==> config.mk <==
export PLATFORM = ihp-sg13g2
export DESIGN_NAME = uart_tx_arbiter
export DESIGN_NICKNAME = d
export VERILOG_FILES = /design/src/rtl/uart_tx_arbiter_pkg.sv /design/src/rtl/uart_tx_arbiter_rr_arbiter.sv /design/src/rtl/uart_tx_arbiter.sv
export SDC_FILE = /design/constraint.sdc
export NUM_CORES = 1
export LEC_CHECK = 0
export BUFFER_PORTS_ARGS = -buffer_cell sg13g2_buf_2
export CAP_MARGIN = 5
export CORE_UTILIZATION = 47
export DETAILED_ROUTE_END_ITERATION = 16
export GPL_ROUTABILITY_DRIVEN = 0
export PLACE_DENSITY = 0.87
export SKIP_CTS_REPAIR_TIMING = 1
export SYNTH_ARGS = -nofsm -noshare
export SYNTH_HDL_FRONTEND = slang
export SYNTH_SLANG_ARGS = --single-unit
==> constraint.sdc <==
create_clock -name i_clock -period 1.1 [get_ports i_clock]
set_clock_uncertainty 0.1 [all_clocks]
set_input_delay 0.22 -clock i_clock [delete_from_list [all_inputs] [get_ports i_clock]]
set_output_delay 0.22 -clock i_clock [all_outputs]
set_load 0.05 [all_outputs]
==> src/rtl/uart_tx_arbiter_pkg.sv <==
`default_nettype none
// ============================================================================
//  Module   : uart_tx_arbiter_pkg
//  Purpose  : Shared definitions for the UART transmit arbiter: FSM state
//             encoding (one-hot, 3 bits) and the default byte width.
//  Revision : 1.0  initial release
// ============================================================================
package uart_tx_arbiter_pkg;

    localparam int c_NB_DATA = 8;

    localparam logic [2:0] c_ST_IDLE = 3'b001;
    localparam logic [2:0] c_ST_LOAD = 3'b010;
    localparam logic [2:0] c_ST_SEND = 3'b100;

    typedef enum logic [2:0] {
        ST_IDLE = c_ST_IDLE,
        ST_LOAD = c_ST_LOAD,
        ST_SEND = c_ST_SEND
    } state_t;

endpackage
`default_nettype wire

==> src/rtl/uart_tx_arbiter_rr_arbiter.sv <==
`default_nettype none
// ============================================================================
//  Module   : uart_tx_arbiter_rr_arbiter
//  Purpose  : Combinational round-robin picker. The request vector is rotated
//             so that index i_ptr lands at bit 0, the lowest set bit is taken,
//             and the one-hot result is rotated back.
//  Ports    : i_req  [N_REQ]   request vector
//             i_ptr  [NB_PTR]  index with highest priority (0..N_REQ-1)
//             o_gnt  [N_REQ]   one-hot grant, 0 when no request
//             o_any            at least one request present
//  Revision : 1.0  initial release
// ============================================================================
module uart_tx_arbiter_rr_arbiter #(
    parameter int N_REQ  = 3,
    parameter int NB_PTR = 2
) (
    input  logic [N_REQ-1:0]  i_req,
    input  logic [NB_PTR-1:0] i_ptr,
    output logic [N_REQ-1:0]  o_gnt,
    output logic              o_any
);

    logic [N_REQ-1:0] w_req_rot;
    logic [N_REQ-1:0] w_gnt_rot;
    logic             w_found;

    always_comb begin
        // Rotate right by i_ptr: original index (i_ptr + k) mod N_REQ -> bit k.
        w_req_rot = N_REQ'({i_req, i_req} >> i_ptr);

        w_gnt_rot = '0;
        w_found   = 1'b0;
        for (int k = 0; k < N_REQ; k++) begin
            if (w_req_rot[k] && !w_found) begin
                w_gnt_rot[k] = 1'b1;
                w_found      = 1'b1;
            end
        end

        // Rotate left by i_ptr to return to requester numbering.
        o_gnt = N_REQ'(({w_gnt_rot, w_gnt_rot} << i_ptr) >> N_REQ);
        o_any = |i_req;
    end

endmodule
`default_nettype wire

==> src/rtl/uart_tx_arbiter.sv <==
`default_nettype none
// ============================================================================
//  Module   : uart_tx_arbiter
//  Purpose  : Shares one uart_tx among N_REQ byte requesters. Requesters are
//             granted round-robin; a multi-byte frame keeps the grant locked
//             until its last byte or until MAX_FRAME bytes have been sent.
//  Ports    : i_clock, i_reset          clock, synchronous active-high reset
//             i_req_valid/data/last     per-requester byte offer
//             o_req_ready               per-requester accept (in LOAD)
//             o_tx_start, o_tx_data     to uart_tx
//             i_tx_done                 end-of-byte pulse from uart_tx
//             o_grant                   one-hot current owner
//             o_busy                    FSM not in IDLE
//  Revision : 1.0  initial release
// ============================================================================
module uart_tx_arbiter
    import uart_tx_arbiter_pkg::*;
#(
    parameter int NB_DATA      = c_NB_DATA,
    parameter int N_REQ        = 3,
    parameter int MAX_FRAME    = 16,
    parameter int NB_FRAME_CNT = $clog2(MAX_FRAME + 1)
) (
    input  logic                     i_clock,
    input  logic                     i_reset,
    input  logic [N_REQ-1:0]         i_req_valid,
    input  logic [N_REQ*NB_DATA-1:0] i_req_data,
    input  logic [N_REQ-1:0]         i_req_last,
    output logic [N_REQ-1:0]         o_req_ready,
    output logic                     o_tx_start,
    output logic [NB_DATA-1:0]       o_tx_data,
    input  logic                     i_tx_done,
    output logic [N_REQ-1:0]         o_grant,
    output logic                     o_busy
);

    localparam int NB_PTR = (N_REQ > 1) ? $clog2(N_REQ) : 1;

    state_t                  r_state;
    state_t                  w_state_next;
    logic [N_REQ-1:0]        r_grant;
    logic                    r_lock;
    logic [NB_FRAME_CNT-1:0] r_frame_cnt;
    logic [NB_PTR-1:0]       r_ptr;
    logic                    r_tx_start;
    logic [NB_DATA-1:0]      r_tx_data;

    logic [N_REQ-1:0]        w_cand;
    logic [N_REQ-1:0]        w_pick;
    logic                    w_any;
    logic [NB_DATA-1:0]      w_sel_data;
    logic                    w_sel_last;
    logic                    w_sel_valid;
    logic [NB_PTR-1:0]       w_owner;
    logic [NB_PTR-1:0]       w_ptr_next;
    logic                    w_release;

    // While a frame is locked only the owner may compete, so the picker can
    // only return the owner (or nothing while the owner is idle).
    assign w_cand = r_lock ? (i_req_valid & r_grant) : i_req_valid;

    uart_tx_arbiter_rr_arbiter #(
        .N_REQ  (N_REQ),
        .NB_PTR (NB_PTR)
    ) u_rr (
        .i_req  (w_cand),
        .i_ptr  (r_ptr),
        .o_gnt  (w_pick),
        .o_any  (w_any)
    );

    // Owner-side view of the request inputs, selected by the one-hot grant.
    always_comb begin
        w_sel_data = '0;
        w_sel_last = 1'b0;
        w_owner    = '0;
        for (int k = 0; k < N_REQ; k++) begin
            if (r_grant[k]) begin
                w_sel_data = i_req_data[k*NB_DATA +: NB_DATA];
                w_sel_last = i_req_last[k];
                w_owner    = NB_PTR'(k);
            end
        end
        w_sel_valid = |(i_req_valid & r_grant);
        w_ptr_next  = (w_owner == NB_PTR'(N_REQ - 1)) ? '0 : w_owner + NB_PTR'(1);
        w_release   = ~r_lock | (r_frame_cnt == NB_FRAME_CNT'(MAX_FRAME));
    end

    // Next-state and combinational outputs
    always_comb begin
        w_state_next = r_state;
        o_req_ready  = '0;
        case (r_state)
            ST_IDLE: begin
                if (w_any) w_state_next = ST_LOAD;
            end
            ST_LOAD: begin
                o_req_ready  = r_grant;
                w_state_next = w_sel_valid ? ST_SEND : ST_IDLE;
            end
            ST_SEND: begin
                if (i_tx_done) w_state_next = ST_IDLE;
            end
            default: w_state_next = ST_IDLE;
        endcase
    end

    always_ff @(posedge i_clock) begin
        if (i_reset) begin
            r_state     <= ST_IDLE;
            r_grant     <= '0;
            r_lock      <= 1'b0;
            r_frame_cnt <= '0;
            r_ptr       <= '0;
            r_tx_start  <= 1'b0;
            r_tx_data   <= '0;
        end else begin
            r_state <= w_state_next;
            case (r_state)
                ST_IDLE: begin
                    if (w_any) r_grant <= w_pick;
                end
                ST_LOAD: begin
                    if (w_sel_valid) begin
                        r_tx_data   <= w_sel_data;
                        r_tx_start  <= 1'b1;
                        r_frame_cnt <= r_frame_cnt + NB_FRAME_CNT'(1);
                        r_lock      <= ~w_sel_last;
                    end else if (!r_lock) begin
                        // Requester withdrew before being served: nobody owns
                        // the transmitter, pointer stays where it was.
                        r_grant <= '0;
                    end
                end
                ST_SEND: begin
                    r_tx_start <= 1'b0;
                    if (i_tx_done && w_release) begin
                        r_lock      <= 1'b0;
                        r_frame_cnt <= '0;
                        r_grant     <= '0;
                        r_ptr       <= w_ptr_next;
                    end
                end
                default: ;
            endcase
        end
    end

    assign o_tx_start = r_tx_start;
    assign o_tx_data  = r_tx_data;
    assign o_grant    = r_grant;
    assign o_busy     = (r_state != ST_IDLE);

endmodule
`default_nettype wire

Yosys cells after proc, flatten, opt, wreduce, memory -nomap -nowiden
Index checks and enable logic that the tools add are counted.
{ "totals": {"reg_bits": 23, "output_inout_bits": 16} }
{ "op_classes": {"n_addsub": 2, "n_eq_ne": 12, "n_shift": 2, "n_mux": 32, "bitwise": 4, "n_reduce_logical": 15} }
{ "op_table": {"columns": ["op", "count"], "rows": [
  ["3-bit two-way mux", 9],
  ["8-bit two-way mux", 3],
  ["3-bit one-hot mux with 3 select lines", 2],
  ["1-bit two-way mux", 11],
  ["5-bit two-way mux", 2],
  ["2-bit != test, second input constant", 5],
  ["5-bit one-hot mux with 2 select lines", 1],
  ["2-bit AND reduction", 4],
  ["3-bit OR reduction", 2],
  ["6-bit by 2-bit << shifter with 6-bit output", 1],
  ["6-bit by 2-bit right shift with 3-bit output", 1],
  ["5-bit by 1-bit adder with 5-bit output, second input constant", 1],
  ["5-bit == test, second input constant", 1],
  ["5-bit AND reduction", 1],
  ["2-bit two-way mux", 2],
  ["1-bit one-hot mux with 2 select lines", 2],
  ["3-bit bitwise AND", 1],
  ["3-bit by 1-bit == test with 1-bit output, second input constant", 1],
  ["3-bit by 2-bit == test with 1-bit output, second input constant", 1],
  ["3-bit == test, second input constant", 1],
  ["1-bit logical AND", 3],
  ["3-bit by 1-bit != test with 1-bit output, second input constant", 1],
  ["3-bit AND reduction", 1],
  ["3-bit nonzero test", 1],
  ["other kinds (7)", 9]
]} }

Depth between registers and ports, before layout
Gate-level depths: netlist of run 1.
{ "logic_depth": {"word_depth": 13, "ltp_mapped": 7, "mapped_depth_nobuf": 5} }

By module
A second synthesis of run 1 with hierarchy kept.
{ "hier_totals": {"hier_cells": 178, "hier_area_um2": 2518.0} }
{ "modules_own_cells": {"columns": ["module", "n_inst", "cells_per_inst", "area_each_um2"], "rows": [
  ["uart_tx_arbiter", 1, 166, 2405.5],
  ["uart_tx_arbiter_rr_arbiter", 1, 12, 112.5]
]} }

Least setup slack after synthesis of run 1
OpenSTA, ideal clock, no wires.
{ "synth_path": {"kind": "flip-flop to flip-flop", "from": "reg r_grant[2] (netlist: o_grant[2])", "to": "reg r_grant[0] (netlist: o_grant[0])", "arrival_time_ns": 1.056, "required_ns": 0.878, "slack_ns": -0.179, "path_stages_with_launch": 7, "n_path_buf": 1, "period_less_slack_ns": 1.279, "path_cell_list": "dfrbpq_1 -> buf_8 -> a22oi_1 -> and2_2 -> a221oi_1 -> nand3_1 -> nand3_1"} }
{ "synth_via": {"elab_chain_cells": 13, "word_cells_on_any_way": 19, "cone_classes": "2 x eq/ne; 2 x shift; 7 x mux; 1 x bitwise; 7 x reduce/logical"} }
{ "synth_rtl": {"columns": ["item", "line", "rtl"], "rows": [
  ["from (decl)", "uart_tx_arbiter.sv:41", "logic [N_REQ-1:0] r_grant;"],
  ["from (signal assigned)", "uart_tx_arbiter.sv:121", "if (w_any) r_grant <= w_pick;"],
  ["3-bit bitwise AND *", "uart_tx_arbiter.sv:60, uart_tx_arbiter.sv:84", null],
  ["3-bit two-way mux", "uart_tx_arbiter.sv:60", "assign w_cand = r_lock ? (i_req_valid & r_grant) : i_req_valid;"],
  ["6-bit by 2-bit right shift with 3-bit output", "uart_tx_arbiter_rr_arbiter.sv:29", "w_req_rot = N_REQ'({i_req, i_req} >> i_ptr);"],
  ["1-bit two-way mux", "uart_tx_arbiter_rr_arbiter.sv:34", "if (w_req_rot[k] && !w_found) begin"],
  ["1-bit logical NOT", "uart_tx_arbiter_rr_arbiter.sv:34", null],
  ["1-bit logical AND", "uart_tx_arbiter_rr_arbiter.sv:34", null],
  ["1-bit two-way mux", "uart_tx_arbiter_rr_arbiter.sv:34", null],
  ["1-bit logical NOT", "uart_tx_arbiter_rr_arbiter.sv:34", null],
  ["1-bit logical AND", "uart_tx_arbiter_rr_arbiter.sv:34", null],
  ["1-bit two-way mux", "uart_tx_arbiter_rr_arbiter.sv:34", null],
  ["6-bit by 2-bit << shifter with 6-bit output", "uart_tx_arbiter_rr_arbiter.sv:41", "o_gnt = N_REQ'(({w_gnt_rot, w_gnt_rot} << i_ptr) >> N_REQ);"],
  ["3-bit two-way mux", "uart_tx_arbiter.sv:121", null],
  ["3-bit one-hot mux with 3 select lines", "uart_tx_arbiter.sv:119", "case (r_state)"]
]} }
Every way passes the cells marked *; elsewhere a longest branch is shown, timed or not. The select of a mux whose other input is x is not followed.
A chain may end at the register's enable or synchronous reset.

Worst setup path in the final report of run 1
{ "layout_path": {"from": "reg r_state[1]", "to": "out o_req_ready[0]"} }
{ "layout_via": {"elab_chain_cells": 2} }
{ "layout_rtl": {"columns": ["item", "line", "rtl"], "rows": [
  ["from (decl)", "uart_tx_arbiter.sv:39", "state_t r_state;"],
  ["from (signal assigned)", "uart_tx_arbiter.sv:118", "r_state <= w_state_next;"],
  ["3-bit by 2-bit == test with 1-bit output", "uart_tx_arbiter.sv:93", "case (r_state)"],
  ["3-bit two-way mux", "uart_tx_arbiter.sv:93", null],
  ["to (decl)", "uart_tx_arbiter.sv:29", "output logic [N_REQ-1:0] o_req_ready,"]
]} }
No other way between the ends.

==> results.cfg, run 1 <==
[placement]
dp_hpwl_um = 4790
portBuffers = 48

[clocking]
root_buffer = buf_4
htree_levels = 2
cts.sinks = 23
clk_pin_slew_worst_paths_ns = 0.04
numCtsBuffers = 5
cts_buffer_depth = 2
cts_tree = built
clk_latency_ns = 0.19

[grt]
grt_pass1_wl_um = 9170
metal3_usage = 0.0900
overflow = 0
grt_pass1_vias = 1506
busiest_layer = Metal2
antenna_found_initial = 0
grt_max_degree = 9
grt_usage = 0.0669
grtUsagemetal2 = 0.192
grt_use_metal4 = 0

[critical_path]
cp.required_ns = 0.78
reg2reg_depth = 7
reg2reg_slack_ns = -0.02
critPathKind = reg -> out
crit_fanout = 4
cp-start-kind = flip-flop
endpoint_kind = output pin
crit_arrival_ns = 0.87

[synthesis]
yosysTopAreaCell = dfrbpq_1
ys_types = 31
syn_area_per_cell_um2 = 14.2
syn-instance-count = 183
synthTopCellsByCount = 31 x nand2_1, 23 x dfrbpq_1, 17 x o21ai_1
synth.most_common_cell = nand2_1
ys_seq_area_frac = 0.433
synth-seq-cells = 23
synth.area.top_cells = dfrbpq_1 43%, nand2_1 8.6%, o21ai_1 5.9%, a21oi_1 4.9%, a22oi_1 4.2%
synth_flop_cell = dfrbpq_1
synth_area_um2 = 2610
yosysWarnings = 1
synth_top_area_share = 0.433

[detailed_routing]
routed_wl_um = 6080
drc = 0
drtIter0Drc = 121
vias = 1652
dr.pass1.iters = 4
ant_nets = 0
wl_per_cell_um = 20.8
routed_via_density = 5.64

[sta]
fmax_mhz = 842
fin_crit_ns = 1.19
worstMarginPinSlew_ns = 0.230
finalCritPeriodShare = 1.08
drv_fanout = 0
final.setup.tns_ns = -0.278
rsz0062_at_grt = true
timing.slew.headroom = 0.908
maxSlewViolCount = 0
hold_ws_ns = 0.186
finalSetupViolCount = 7
hold_violations = 0
fin_ws_ns = -0.0881

[final_layout]
post-route-util = 0.695
area.growth.synth_to_final_pct = 41.6
fin_nets = 325
drive_above_1_share = 0.290
fillers = 263
diodes = 0

[floorplanning]
die_y_um = 109
io_pins = 49
tap_cells = 0
die_w_um = 109
die_area_um2 = 12000
fp-row-count = 19
initial_core_util = 0.491
core_um2 = 5310

[hold_path]
hp-class = in -> reg
holdPathStages = 4

[pwr]
pwr_density_cell_nw_per_um2 = 508
p_leak_nw = 124
peakVddDrop_mv = 3.59

[run_status]
status = complete, but fails checks
violations = negative setup slack

[run]
cap_violations = 0
path summary, 6_finish.rpt:
path	end	startpoint
max	o_req_ready[0]	r_state[1]
min	r_lock	i_req_last[2]
max reg2reg	r_state[1]	o_grant[0]
min reg2reg	o_tx_data[1]	o_tx_data[1]
state kept, by name (all words and copies together) (netlist names):
name and cells:
o_tx_data 8, r_frame_cnt 5, o_grant 3, r_state 3, r_ptr 2, o_tx_start 1, r_lock 1
worst max-delay path, stage by stage, from the launching register on:
cell and delay (ns):
dfrbpq_2 0.20, inv_4 0.03, nor3_2 0.10, buf_2 0.12, and2_1 0.12, buf_8 0.10
placed cells by master (no fill, tap or decap), types with 4 or more instances in the layout:
cell / Yosys / final
buf_2: 2 / 47
buf_1: 5 / 33
nand2_1: 31 / 30
tiehi: 1 / 23
o21ai_1: 17 / 17
dfrbpq_1: 23 / 16
a21oi_1: 14 / 13
nand2b_1: 10 / 10
nand3_1: 10 / 10
a22oi_1: 10 / 10
buf_4: 0 / 10
inv_1: 8 / 8
nor2_1: 9 / 8
nor2b_1: 7 / 7
dfrbpq_2: 0 / 7
buf_8: 2 / 6
and2_1: 4 / 4
nor3_1: 6 / 4
metrics by stage:
step	std cells	cell area, um2	power (mW)	setup slack (ns)
2_1_floorplan	205	2770	1.35	-0.0199
3_3_place_gp	273	3370	1.46	-0.0563
3_5_place_dp	273	3370	1.47	-0.0782
4_1_cts	281	3460	1.84	-0.170
5_1_grt	293	3690	1.95	-0.153
6_report	293	3690	1.87	-0.0881
kinds of logic (layout without fill, tap and decap cells):
logic type | after synthesis | after routing | synth area share
and+or+nand+nor | 93 | 93 | 0.315
AOI/OAI and AO/OA | 45 | 45 | 0.172
DFF | 23 | 23 | 0.433
buffers and inverters | 17 | 105 | 0.0557
xor gates and xnor gates | 4 | 4 | 0.0223
other | 1 | 23 | 0.00279
metal layers:
metal / wire length [um] / up-vias / part of all wire
Metal1: - / 847 / -
Metal2: 3490 / 726 / 0.57
Metal3: 2220 / 79 / 0.36
Metal4: 380 / 0 / 0.062
Metal5: 0 / - / 0
power breakdown:
| part | switching (mW) | total (mW) | internal [mW] |
|---|---|---|---|
| Clock | 0.181 | 0.372 | 0.191 |
| Sequential | 0.0144 | 1.17 | 1.16 |
| Combinational | 0.181 | 0.328 | 0.148 |
| Total | 0.376 | 1.87 | 1.50 |
layout make-up:
class                      count  area [um2]  area share
multi-input combinational    142        1380       0.373
clock inverter                 1        5.44     0.00147
inverter                       8        49.0      0.0133
timing repair buffer          89         865       0.235
tie                           23         167      0.0452
sequential                    23        1140       0.309
clock buffer                   7        87.1      0.0236
Note: power is estimated with default switching activity, not from simulation.
==> run 2: changes to the inputs <==
--- a/config.mk
+++ b/config.mk
@@ -14,4 +14,5 @@
 export SKIP_CTS_REPAIR_TIMING = 1
 export SYNTH_ARGS = -nofsm -noshare
 export SYNTH_HDL_FRONTEND = slang
+export SYNTH_HIERARCHICAL = 1
 export SYNTH_SLANG_ARGS = --single-unit
==> results.cfg, run 2 <==
[clocking]
cts_buffer_depth = 2
numCtsBuffers = 5
cts_tree = built
htree_levels = 2
root_buffer = buf_4
cts.sinks = 23
clk_pin_slew_worst_paths_ns = 0.05
clk_latency_ns = 0.19

[floorplanning]
fp-row-count = 18
die_y_um = 108
io_pins = 49
tap_cells = 0
core_um2 = 4930
die_area_um2 = 11700
die_w_um = 108
initial_core_util = 0.511

[sta]
worstMarginPinSlew_ns = 0.217
fin_crit_ns = 1.27
finalSetupViolCount = 25
rsz0062_at_grt = true
hold_ws_ns = 0.109
finalCritPeriodShare = 1.15
timing.slew.headroom = 0.914
fmax_mhz = 789
fin_ws_ns = -0.168
drv_fanout = 0
maxSlewViolCount = 0
hold_violations = 0
final.setup.tns_ns = -2.03

[final_layout]
multi_input_area_um2 = 1350
diodes = 0
seqCellArea_um2 = 1130
largest_reg_flops = 8
area.growth.synth_to_final_pct = 48.0
post-route-util = 0.756
layout_common_cells = 53 x buf_2, 30 x buf_1, 23 x tiehi
fillers = 223
stdcell_area_um2 = 3730
final_common_cell = buf_2
fin_nets = 324
drive_above_1_share = 0.342

[synthesis]
synth_top_area_share = 0.447
yosysTopAreaCell = dfrbpq_1
synth.area.top_cells = dfrbpq_1 45%, nand2_1 10%, o21ai_1 7.9%, a21oi_1 6.1%, and2_1 4.3%
ys_types = 29
synth_compound_area_frac = 0.194
syn_area_per_cell_um2 = 14.1
ys_seq_area_frac = 0.447
synth_flop_cell = dfrbpq_1
syn-instance-count = 178
synth_area_um2 = 2520
synth.area.mux_share = 0.0216
yosysWarnings = 4
synth-seq-cells = 23
synthTopCellsByCount = 35 x nand2_1, 23 x dfrbpq_1, 22 x o21ai_1
synth.most_common_cell = nand2_1
synth_comb_area_leader = simple AND/OR/NAND/NOR gates
synthSimpleGateAreaFrac = 0.275
yosys.area_share.xor_xnor = 0.00576

[detailed_routing]
drtIter0Drc = 101
vias = 1637
wl_per_cell_um = 22.5
dr.pass1.iters = 4
routed_wl_um = 6560
ant_nets = 0
routed_via_density = 5.61
drc = 0

[pwr]
peakVddDrop_mv = 5.60
pwr_density_cell_nw_per_um2 = 499
p_leak_nw = 103

[hold_path]
hp-class = in -> reg
min-delay-start = i_reset
whs_endpoint = r_state[1]
holdPathStages = 2

[critical_path]
timing.rr.start = o_grant[1]
endpoint_kind = flip-flop
reg2reg_depth = 7
crit_arrival_ns = 1.23
crit_fanout = 5
reg2reg_slack_ns = -0.17
r2r_end = r_frame_cnt[4]
critPathKind = reg -> reg
cp.required_ns = 1.06
cp-start-kind = flip-flop

[placement]
dp_hpwl_um = 4680
dp_worst_setup_slack_ns = -0.0894
portBuffers = 48
place_area_um2 = 3340

[grt]
antenna_found_initial = 0
grt_usage = 0.0692
grt_max_degree = 9
grt_pass1_vias = 1555
grt_pass1_wl_um = 9320
overflow = 0

[run_status]
status = complete, but fails checks
violations = negative setup slack

[run]
cap_violations = 0
[run 2: cell types whose count changed in the layout (fill, tap and decap cells not counted), sizes merged, moves of 4 or more]
cell / delta
inv: +4
nand3: -7
nand2b: -5
nand2: +4
and2: +7
nor2: -4
nor3: -5
o21ai: +5
nor2b: -4
[run 2: layer usage]
layer	GRT usage	up-vias	wire, um
Metal1	-	831	-
Metal2	0.178	738	3470
Metal3	0.108	68	2650
Metal4	0	0	438
Metal5	0	-	0
[run 2: cell type report]
class,count,area share
clock inverter,1,0.00146
inverter,12,0.0180
multi-input combinational,134,0.362
sequential,23,0.304
timing repair buffer,92,0.246
clock buffer,7,0.0234
tie,23,0.0448
[run 2: worst max path at each step]
stage                           endpoint      startpoint  cells after the start  slack (ns)
after global routing      r_frame_cnt[4]      o_grant[1]                      7       -0.25
after detailed placement  r_frame_cnt[2]  r_frame_cnt[0]                      6       -0.09
after CTS                 o_req_ready[1]      r_state[1]                      5       -0.20
final                     r_frame_cnt[4]      o_grant[1]                      7       -0.17
after global placement        o_grant[0]  i_req_valid[2]                      7       -0.06
after floorplan               o_grant[0]      o_grant[1]                      8       -0.19
[run 2: worst max-delay path, cell delays in order, from the launching register on]
cell and delay, ns:
dfrbpq_2 0.20, a22oi_1 0.14, nand2_1 0.15, a221oi_1 0.19, buf_2 0.15, buf_1 0.09
a21oi_2 0.03, o21ai_1 0.10
[run 2: logic make-up (layout without fill, tap and decap cells)]
family / count (synthesis) / in the layout
AO/OA/AOI/OAI: 51 / 51
XOR/XNOR: 1 / 1
buffers and inverters: 20 / 112
flip-flops: 23 / 23
multiplexers: 3 / 3
other: 1 / 23
AND/OR/NAND/NOR: 79 / 79
[run 2: report_power, final]
part | internal, mW | switching, mW | total [mW]
Sequential | 1.15 | 0.0108 | 1.16
Combinational | 0.140 | 0.171 | 0.311
Clock | 0.191 | 0.191 | 0.382
[run 2: stage by stage]
step / power (mW) / std cells
4_1_cts: 1.82 / 283
6_report: 1.86 / 292
3_5_place_dp: 1.45 / 275
2_1_floorplan: 1.35 / 200
5_1_grt: 1.93 / 292
3_3_place_gp: 1.44 / 275
